<file path="src/rtl/instruction_fetch.sv">
// -----------------------------------------------------------------------------
// instruction_fetch
//
// Purpose:
//   Fetch stage for a simple in-order pipeline. It keeps a 32-bit byte PC and
//   reads a combinational instruction memory by word address. Fetched words
//   go to decode through a valid/ready handshake. A redirect with an aligned
//   target restarts fetch at that target. A redirect with a misaligned target
//   puts the block in a terminal FAULT state, and only reset clears it.
//
// Ports:
//   clk            in   single clock, rising edge
//   rst_n          in   asynchronous assert, active-low reset
//   fetch_en       in   enable fetching
//   imem_addr      out  word address to instruction memory (pc[ADDR_WIDTH+1:2])
//   imem_instr     in   instruction memory read data, same cycle as imem_addr
//   redirect_valid in   branch/jump redirect request
//   redirect_pc    in   redirect target byte address
//   id_valid       out  id_instr/id_pc hold an instruction for decode
//   id_ready       in   decode accepts the instruction this cycle
//   id_instr       out  fetched instruction
//   id_pc          out  byte address of id_instr
//   fault          out  a misaligned redirect has been taken
//   fetch_count    out  number of instructions handed to decode (wraps)
// -----------------------------------------------------------------------------
module instruction_fetch #(
    parameter int          DATA_WIDTH = 32,
    parameter int          ADDR_WIDTH = 10,
    parameter logic [31:0] RESET_PC   = 32'h0000_0000
) (
    input  logic                  clk,
    input  logic                  rst_n,
    input  logic                  fetch_en,
    output logic [ADDR_WIDTH-1:0] imem_addr,
    input  logic [DATA_WIDTH-1:0] imem_instr,
    input  logic                  redirect_valid,
    input  logic [31:0]           redirect_pc,
    output logic                  id_valid,
    input  logic                  id_ready,
    output logic [DATA_WIDTH-1:0] id_instr,
    output logic [31:0]           id_pc,
    output logic                  fault,
    output logic [31:0]           fetch_count
);

    typedef enum logic [1:0] {
        IDLE  = 2'd0,
        RUN   = 2'd1,
        FAULT = 2'd2
    } state_t;

    state_t                state_reg;
    logic [31:0]           pc_reg;
    logic                  id_valid_reg;
    logic [DATA_WIDTH-1:0] id_instr_reg;
    logic [31:0]           id_pc_reg;
    logic                  fault_reg;
    logic [31:0]           fetch_count_reg;

    logic handshake;
    logic redirect_misaligned;
    logic load;

    // The memory index is just the word part of the PC. High PC bits are
    // dropped, so the index wraps modulo 2^ADDR_WIDTH.
    assign imem_addr = pc_reg[ADDR_WIDTH+1:2];

    assign handshake           = id_valid_reg & id_ready;
    assign redirect_misaligned = (redirect_pc[1:0] != 2'b00);
    // The output register can take a new word if it is empty or is being
    // drained this cycle. A redirect always wins over a load.
    assign load = (state_reg == RUN) & fetch_en & ~redirect_valid
                & (~id_valid_reg | id_ready);

    always_ff @(posedge clk or negedge rst_n) begin
        if (!rst_n) begin
            state_reg       <= IDLE;
            pc_reg          <= RESET_PC;
            id_valid_reg    <= 1'b0;
            id_instr_reg    <= '0;
            id_pc_reg       <= '0;
            fault_reg       <= 1'b0;
            fetch_count_reg <= '0;
        end else if (state_reg != FAULT) begin
            // Count a handshake even when a redirect flushes in the same cycle.
            // The word has already been accepted by decode.
            if (handshake) begin
                fetch_count_reg <= fetch_count_reg + 32'd1;
            end

            if (redirect_valid) begin
                id_valid_reg <= 1'b0;
                if (redirect_misaligned) begin
                    state_reg <= FAULT;
                    fault_reg <= 1'b1;
                end else begin
                    pc_reg <= redirect_pc;
                end
            end else if (load) begin
                id_instr_reg <= imem_instr;
                id_pc_reg    <= pc_reg;
                id_valid_reg <= 1'b1;
                pc_reg       <= pc_reg + 32'd4;
            end else begin
                if (handshake) begin
                    id_valid_reg <= 1'b0;
                end
                case (state_reg)
                    IDLE:    if (fetch_en)  state_reg <= RUN;
                    RUN:     if (!fetch_en) state_reg <= IDLE;
                    default: state_reg <= state_reg;
                endcase
            end
        end
    end

    assign id_valid    = id_valid_reg;
    assign id_instr    = id_instr_reg;
    assign id_pc       = id_pc_reg;
    assign fault       = fault_reg;
    assign fetch_count = fetch_count_reg;

endmodule

</file>
<file path="config.mk">
export PLATFORM = ihp-sg13g2
export DESIGN_NAME = instruction_fetch
export DESIGN_NICKNAME = d
export VERILOG_FILES = /design/src/rtl/instruction_fetch.sv
export SDC_FILE = /design/constraint.sdc
export NUM_CORES = 1
export LEC_CHECK = 0
export BUFFER_PORTS_ARGS = -buffer_cell sg13g2_buf_2
export CAP_MARGIN = 30
export CORE_MARGIN = 35
export CORE_UTILIZATION = 30
export DETAILED_ROUTE_END_ITERATION = 8
export PLACE_DENSITY = 0.56
export SYNTH_ARGS = -nofsm -noshare
export SYNTH_HDL_FRONTEND = slang
export SYNTH_SLANG_ARGS = --single-unit
</file>
<file path="constraint.sdc">
create_clock -name clk -period 1.67 [get_ports clk]
set_input_delay 0.0835 -clock clk [delete_from_list [all_inputs] [get_ports clk]]
set_output_delay 0.0835 -clock clk [all_outputs]
set_load 0.02 [all_outputs]
</file>
-- Word level (Yosys, flattened, before mapping)
Index checks and enable logic that the tools add are counted.
- register bits after elaboration: 132
- latch bits: 0
- bits in writable memories: 0
- memory bits (read-only): 0
- input bits: 69
- output and inout bits: 108
- word-level logic and storage cells: 46
- memories kept: 0
- $add $sub $neg: 2
- $mul: 0
- divide/modulo/power cells: 0
- $lt $le $gt $ge: 0
- equal/unequal tests: 7
- shifts and indexed selects: 0
- muxes and demuxes: 12
- bitwise gates (word level): 7
- reduce and logical (&&, ||, !) cells: 11
- operators with widths (cell ; number):
    $mux W32 ; 3
    $add A32 B1 Y32 const B ; 1
    $add A32 B3 Y32 const B ; 1
    $mux W2 ; 5
    $reduce_and A3 Y1 ; 3
    $ne A2 B2 Y1 const B ; 3
    $ne A3 B3 Y1 const B ; 2
    $reduce_and A6 Y1 ; 1
    $reduce_bool A3 Y1 ; 2
    $and A1 B1 Y1 ; 4
    $pmux W2 S2 ; 1
    $reduce_and A2 Y1 ; 2
    $reduce_bool A2 Y1 ; 2
    $mux W1 ; 3
    $eq A2 B1 Y1 const B ; 1
    $logic_not A2 Y1 ; 1
    $ne A2 B1 Y1 const B ; 1
    $not A1 Y1 ; 2
    $or A1 B1 Y1 ; 1

-- Longest topological paths before layout
Gate-level depths: netlist of run 1.
- depth after elaboration: 6
- gate-level depth with buffers: 8
- depth with buffers taken out: 5

-- Worst setup path before layout of run 1
No wires, ideal clock.
- path type: register to register
- from: register pc_reg[3]
- to: register pc_reg[20]
- library setup time: 0.139 ns
- arrival: 1.215 ns
- required time: 1.531 ns
- slack: 0.316 ns
- cell stages (with the launch flop): 9
- path buffers: 3
- clock period less this slack: 1.354 ns
- cells stage by stage: dfrbpq_1 -> buf_16 -> nand4_1 -> or2_1 -> buf_4 -> nor4_2 -> buf_8 -> mux2_1 -> a221oi_1
- word-level cells in the longest chain between the ends: 3
- RTL lines (item ; line ; source):
    start, declared ; 53 ; logic [31:0] pc_reg;
    start signal, assigned ; 97 ; pc_reg <= redirect_pc;
    start signal, assigned ; 103 ; pc_reg <= pc_reg + 32'd4;
    $add A32 B3 Y32 ; 103 ;
    $mux W32 ; 99 ; end else if (load) begin
    $mux W32 ; 91 ; if (redirect_valid) begin
No other way between the ends. The select of a mux whose other input is x is not followed.
A chain may end at the register's enable or synchronous reset.

-- Worst setup path after layout of run 1
- from: register pc_reg[4]
- to: register pc_reg[21]
The elaborated chain is that of the path after synthesis.

==> results of run 1 <==
## worst max path at each step
stage / from / endpoint / slack [ns] / cells past startpoint
finish: pc_reg[4] / pc_reg[21] / 0.12 / 6
global route: pc_reg[5] / pc_reg[21] / 0.02 / 6
CTS: pc_reg[4] / pc_reg[21] / 0.11 / 6
detailed placement: pc_reg[4] / pc_reg[31] / 0.10 / 6
global placement: pc_reg[4] / pc_reg[21] / 0.17 / 6
floorplan: pc_reg[3] / pc_reg[20] / 0.32 / 8
## placed cells by master (no fill, tap or decap), types with 2 or more instances in the layout
master	instances
buf_2	182
dfrbpq_1	132
dlygate4sd3_1	65
mux2_1	57
buf_1	55
nor2_1	49
nand2_1	35
buf_8	33
o21ai_1	29
inv_1	25
xnor2_1	24
nand3_1	20
a21oi_1	17
buf_16	16
nand4_1	15
a221oi_1	14
and4_1	13
and2_1	13
nand2b_1	11
a21o_1	10
or2_1	9
nor4_2	9
nor3_1	8
xor2_1	8
nor4_1	5
and3_1	4
a21oi_2	4
nor2b_1	4
or4_1	3
nor3_2	2
a22oi_1	2
## kinds of logic (layout without fill, tap and decap cells)
logic type | Yosys count | in the layout
AND/OR/NAND/NOR | 205 | 205
flip-flops | 132 | 132
AO/OA/AOI/OAI | 76 | 76
buffers and inverters | 70 | 377
multiplexers | 58 | 58
XOR/XNOR | 32 | 32
## power groups by stage
stage	clock network (uW)	logic, uW	registers, uW
2_1_floorplan	0	85.3	4430
3_3_place_gp	0	273	4410
3_5_place_dp	0	273	4410
4_1_cts	4090	374	4380
5_1_grt	4260	400	4380
6_report	4030	369	4380
## layer usage
layer,wire length [um],share of wire (%)
Metal3,14300,47
Metal4,224,0.74
Metal2,15600,52
Metal5,0,0
## per-stage QoR
stage	area, um^2	hold slack, ns	util, %	cells
detailed placement	13000	0.266	35.3	762
global route	15600	0.0208	42.3	880
finish	15600	0.0238	42.3	880
floorplan	11400	0.181	-	573
global placement	13000	0.264	35.3	762
CTS	15600	0.0146	42.3	880
## worst max-delay path, cell delays in order, from the launching register on
cell and delay (ns):
dfrbpq_1 0.25, nand4_1 0.24, or2_1 0.23, nor4_2 0.22, buf_1 0.23, and4_1 0.21
nor4_2 0.04
## cell type report
type                            count  area, um^2
Clock buffer                       49        1500
Clock inverter                      4        21.8
Timing Repair Buffer              303        3130
Multi-Input combinational cell    371        4340
Inverter                           21         114
Sequential cell                   132        6470
Fill cell                        2172       21300
==> results.py, run 1 <==
metrics = {
    "floorplan": {
        "start_util_pct": 31.0,
        "fp-row-count": 50,
        "die_h_um": 265,
        "io_pins": 177,
        "core-area_mm2": 0.0368,
        "taps": 0,
        "dieWidth_um": 265,
        "die_area_mm2": 0.0703,
    },
    "clock_tree": {
        "clock_latency_ns": 0.37,
        "cts_buffer_depth": 3,
        "root_buffer": "buf_8",
        "cts_setup_buffers": 0,
        "clkTransAtPathRegs_ns": 0.03,
        "cts_tree": "done",
        "h-tree-depth": 5,
        "hold_buffers": 65,
        "cts_inserted_buffers": 49,
        "post_cts_resized": 0,
        "cts_sinks": 132,
    },
    "min_path": {
        "hold_depth": 3,
        "min_from": "redirect_pc[14]",
        "hold_end": "pc_reg[14]",
        "hold_class": "primary input to flip-flop",
    },
    "pwr": {
        "seq_power_share_pct": 49.9,
        "p_comb_share_pct": 4.2,
        "p_leak_uw": 1.45,
        "intPower_uw": 7390,
        "ir_drop_mv": 8.53,
        "power_density_mw_per_mm2": 563,
        "power_uw": 8780,
        "power_frac_clock_pct": 45.9,
        "p_sw_share_pct": 15.8,
        "switching_power_uw": 1390,
    },
    "global_route": {
        "grt_max_degree": 17,
        "antenna_found_initial": 0,
        "grtUsagemetal4_pct": 0,
        "grt.busiest_layer": "Metal2",
        "grt_pass1_wl_um": 43500,
        "grt_overflow": 0,
        "globalRoutemetal2Util_pct": 13.1,
        "grt_pass1_vias": 5642,
        "grt_use_total_pct": 5.58,
        "use_metal3_pct": 9.55,
    },
    "timing": {
        "rsz0062_at_grt": "no",
        "fin_ws_ns": 0.123,
        "worstMarginPinSlew_ns": 0.372,
        "drv_fanout": 1,
        "skew_ns": 0.0115,
        "timing.slew.headroom_pct": 85.2,
        "drv_slew": 0,
        "period_share_pct": 92.6,
        "setup_violations": 0,
        "tns_ns": 0,
        "timing.final.crit_period_ns": 1.55,
        "max_freq_ghz": 0.647,
        "finalHoldViolCount": 0,
    },
    "status": {
        "failed_checks": "fanout limit",
        "status": "finished with violations",
    },
    "synth": {
        "synth_comb_area_leader": "simple AND/OR/NAND/NOR gates",
        "synth-seq-cells": 132,
        "syn_inst": 573,
        "yosys-mux-area-fraction_pct": 9.22,
        "yosys.area_share.simple_pct": 17.5,
        "synth_compound_area_share_pct": 7.24,
        "yosysWarnings": 1,
        "synth.area.top_cells": "dfrbpq_1 (57%), mux2_1 (9.0%), nor2_1 (3.1%), xnor2_1 (3.0%), o21ai_1 (2.3%)",
        "synth_most_common_cell": "dfrbpq_1",
        "synth_top_area_share_pct": 56.6,
        "synth_top_area_cell": "dfrbpq_1",
        "synthFlopType": "dfrbpq_1",
        "synth_xor_area_share_pct": 4.06,
        "avgSynthCellArea_um2": 19.9,
        "netlist-cell-type-count": 37,
        "syn_nets": 642,
        "synth_area_mm2": 0.0114,
        "ys_seq_area_share_pct": 56.6,
        "synth_common_cells": "dfrbpq_1 (132), mux2_1 (57), nor2_1 (49)",
    },
    "layout": {
        "area_growth_pct": 36.3,
        "diodes": 0,
        "drive_gt1_share_pct": 28.6,
        "finalNetCount": 947,
    },
    "routing": {
        "avgViaCountPerCell": 5.90,
        "wl_um": 30100,
        "final_antenna_net_count": 0,
        "drc_errors": 0,
        "drtIter0Drc": 274,
        "vias": 5190,
        "drt_pass1_iterations": 4,
        "wl_per_cell_um": 34.2,
    },
    "critical_path": {
        "worstPathArrival_ns": 1.80,
        "crit_fanout": 8,
        "r2r-end": "pc_reg[21]",
        "r2r-start": "pc_reg[4]",
        "reg2reg_depth": 6,
        "r2r_slack_ns": 0.12,
        "cp-end-kind": "flip-flop",
        "required_ns": 1.92,
        "critPathLaunchType": "flip-flop",
        "criticalPathCategory": "flip-flop to flip-flop",
    },
    "place": {
        "io_buffers": 176,
        "dp_slack_ns": 0.105,
        "hpwl_um": 23200,
        "gp_congestion": 0.580,
    },
    "job": {
        "drv_cap": 0,
    },
}
(Power assumes the default switching activity.)
==> inputs of run 2 (changes only) <==
--- a/config.mk
+++ b/config.mk
@@ -8,9 +8,9 @@
 export BUFFER_PORTS_ARGS = -buffer_cell sg13g2_buf_2
 export CAP_MARGIN = 30
 export CORE_MARGIN = 35
-export CORE_UTILIZATION = 30
+export CORE_UTILIZATION = 25
 export DETAILED_ROUTE_END_ITERATION = 8
-export PLACE_DENSITY = 0.56
+export PLACE_DENSITY = 0.5
 export SYNTH_ARGS = -nofsm -noshare
 export SYNTH_HDL_FRONTEND = slang
 export SYNTH_SLANG_ARGS = --single-unit
==> constraint.sdc (replaced) <==
create_clock -name clk -period 1.45 [get_ports clk]
set_input_delay 0.0725 -clock clk [delete_from_list [all_inputs] [get_ports clk]]
set_output_delay 0.0725 -clock clk [all_outputs]
set_load 0.02 [all_outputs]
==> run 2 against run 1 <==
  * The flow still finishes with violations (fanout limit)
  * Final area increased by 1.8%
  * Hold slack improved by 0.053 ns
  * Critical path depth decreased by 1
  * Die area increased by 15%
  * Clock skew decreased by 0.0059 ns
  * Total power increased by 15%
  * Highest routed layer unchanged
  * Clock power increased by 15%
  * Worst setup slack got worse by 0.022 ns
  * Largest power group unchanged
  * Global-route usage decreased by 0.60 points
  * Sequential power increased by 15%
==> results.py, run 2 (same netlist as run 1, synthesis figures left out) <==
metrics = {
    "floorplan": {
        "dieWidth_um": 284,
        "taps": 0,
        "start_util_pct": 25.7,
        "fp-row-count": 55,
        "core-area_mm2": 0.0444,
        "die_area_mm2": 0.0805,
        "die_h_um": 284,
        "io_pins": 177,
    },
    "timing": {
        "period_share_pct": 93.0,
        "finalHoldWorstSlack_ns": 0.0770,
        "setup_violations": 0,
        "timing.final.crit_period_ns": 1.35,
        "finalHoldViolCount": 0,
        "timing.slew.headroom_pct": 88.6,
        "worstMarginPinSlew_ns": 0.286,
        "drv_slew": 0,
        "max_freq_ghz": 0.741,
        "skew_ns": 0.00569,
        "rsz0062_at_grt": "no",
        "fin_ws_ns": 0.101,
        "drv_fanout": 1,
        "tns_ns": 0,
    },
    "global_route": {
        "antenna_found_initial": 0,
        "grt_overflow": 0,
        "grt_pass1_wl_um": 44400,
        "grt_max_degree": 17,
        "grt_pass1_vias": 5614,
        "grt_use_total_pct": 4.98,
    },
    "pwr": {
        "p_leak_uw": 1.90,
        "switching_power_uw": 1590,
        "p_comb_share_pct": 4.3,
        "power_frac_clock_pct": 45.8,
        "power_uw": 10100,
        "intPower_uw": 8520,
        "p_sw_share_pct": 15.8,
        "power_density_mw_per_mm2": 638,
        "seq_power_share_pct": 49.8,
        "ir_drop_mv": 10.2,
    },
    "job": {
        "drv_cap": 0,
    },
    "routing": {
        "wl_per_cell_um": 35.0,
        "drc_errors": 0,
        "wl_um": 31200,
        "drtIter0Drc": 170,
        "final_antenna_net_count": 0,
        "vias": 5101,
        "drt_pass1_iterations": 4,
        "avgViaCountPerCell": 5.72,
    },
    "critical_path": {
        "cp-end-kind": "flip-flop",
        "required_ns": 1.67,
        "worstPathArrival_ns": 1.56,
        "critPathLaunchType": "flip-flop",
        "crit_fanout": 4,
        "criticalPathCategory": "flip-flop to flip-flop",
    },
    "clock_tree": {
        "cts_sinks": 132,
        "h-tree-depth": 5,
        "cts_tree": "done",
        "cts_inserted_buffers": 49,
        "root_buffer": "buf_8",
        "clock_latency_ns": 0.37,
        "clkTransAtPathRegs_ns": 0.03,
        "cts_buffer_depth": 3,
    },
    "layout": {
        "final_common_cell": "buf_2",
        "diodes": 0,
        "finalNetCount": 959,
        "final_cell_mix": "buf_2 (187), dfrbpq_1 (132), dlygate4sd3_1 (67)",
        "drive_gt1_share_pct": 30.3,
        "area_growth_pct": 38.7,
    },
    "place": {
        "hpwl_um": 24400,
        "gp_congestion": 0.520,
        "io_buffers": 176,
        "dp_slack_ns": 0.0723,
    },
    "status": {
        "status": "finished with violations",
        "failed_checks": "fanout limit",
    },
    "min_path": {
        "hold_class": "primary input to flip-flop",
    },
}
==> run 2: critical path, cell delays in order, from the launching register on <==
cell,delay (ns)
dfrbpq_1,0.21
nand4_1,0.17
or4_1,0.31
nor3_2,0.17
mux2_1,0.20
a221oi_1,0.14
==> run 2: worst paths after layout <==
check	from	to	slack, ns	cells past startpoint
worst min register to register	fetch_count[31]	fetch_count[31]	0.27	1
max in group asynchronous	rst_n	fetch_count[3]	0.62	4
worst min-delay path	id_ready	id_valid	0.08	4
worst max register to register	pc_reg[12]	pc_reg[23]	0.10	5
min in group asynchronous	rst_n	id_instr[31]	0.34	2
worst max-delay path	pc_reg[12]	pc_reg[23]	0.10	5
==> run 2: area by class of cell <==
class	count	area [um^2]
clock buffers	49	1500
clock inverters	4	21.8
fillers	2814	28600
inverters	21	114
multi-input cells	371	4340
flip-flops and latches	132	6470
repair buffers	315	3400
==> run 2: power groups by stage <==
stage	logic [uW]	registers [uW]	clock network (uW)
floorplan	98.3	5100	0
global placement	326	5080	0
detailed placement	326	5080	0
CTS	446	5040	4720
global route	474	5040	4890
finish	438	5040	4640
==> run 2: metrics by stage <==
step	area, um^2	util, %	cells
2_1_floorplan	11400	-	573
3_3_place_gp	13200	29.8	771
3_5_place_dp	13200	29.8	771
4_1_cts	15800	35.7	891
5_1_grt	15900	35.7	892
6_report	15900	35.7	892
==> run 2: what timing repair did <==
action / 4_1_cts / 5_1_grt
setup buffers: 0 / 1
hold buffers: 67 / 0
endpoints found under the setup margin: 0 / 6
resized for setup: 0 / 2
hold endpoints to repair: 68 / 0
==> run 2: layer usage <==
| layer | share of wire [%] | vias to the layer above | track usage [%] | wire length, um |
|---|---|---|---|---|
| Metal1 | - | 2730 | - | - |
| Metal2 | 56 | 2350 | 12.3 | 17500 |
| Metal3 | 44 | 21 | 8.03 | 13600 |
| Metal4 | 0.27 | 0 | 0 | 83 |
| Metal5 | 0 | - | 0 | 0 |
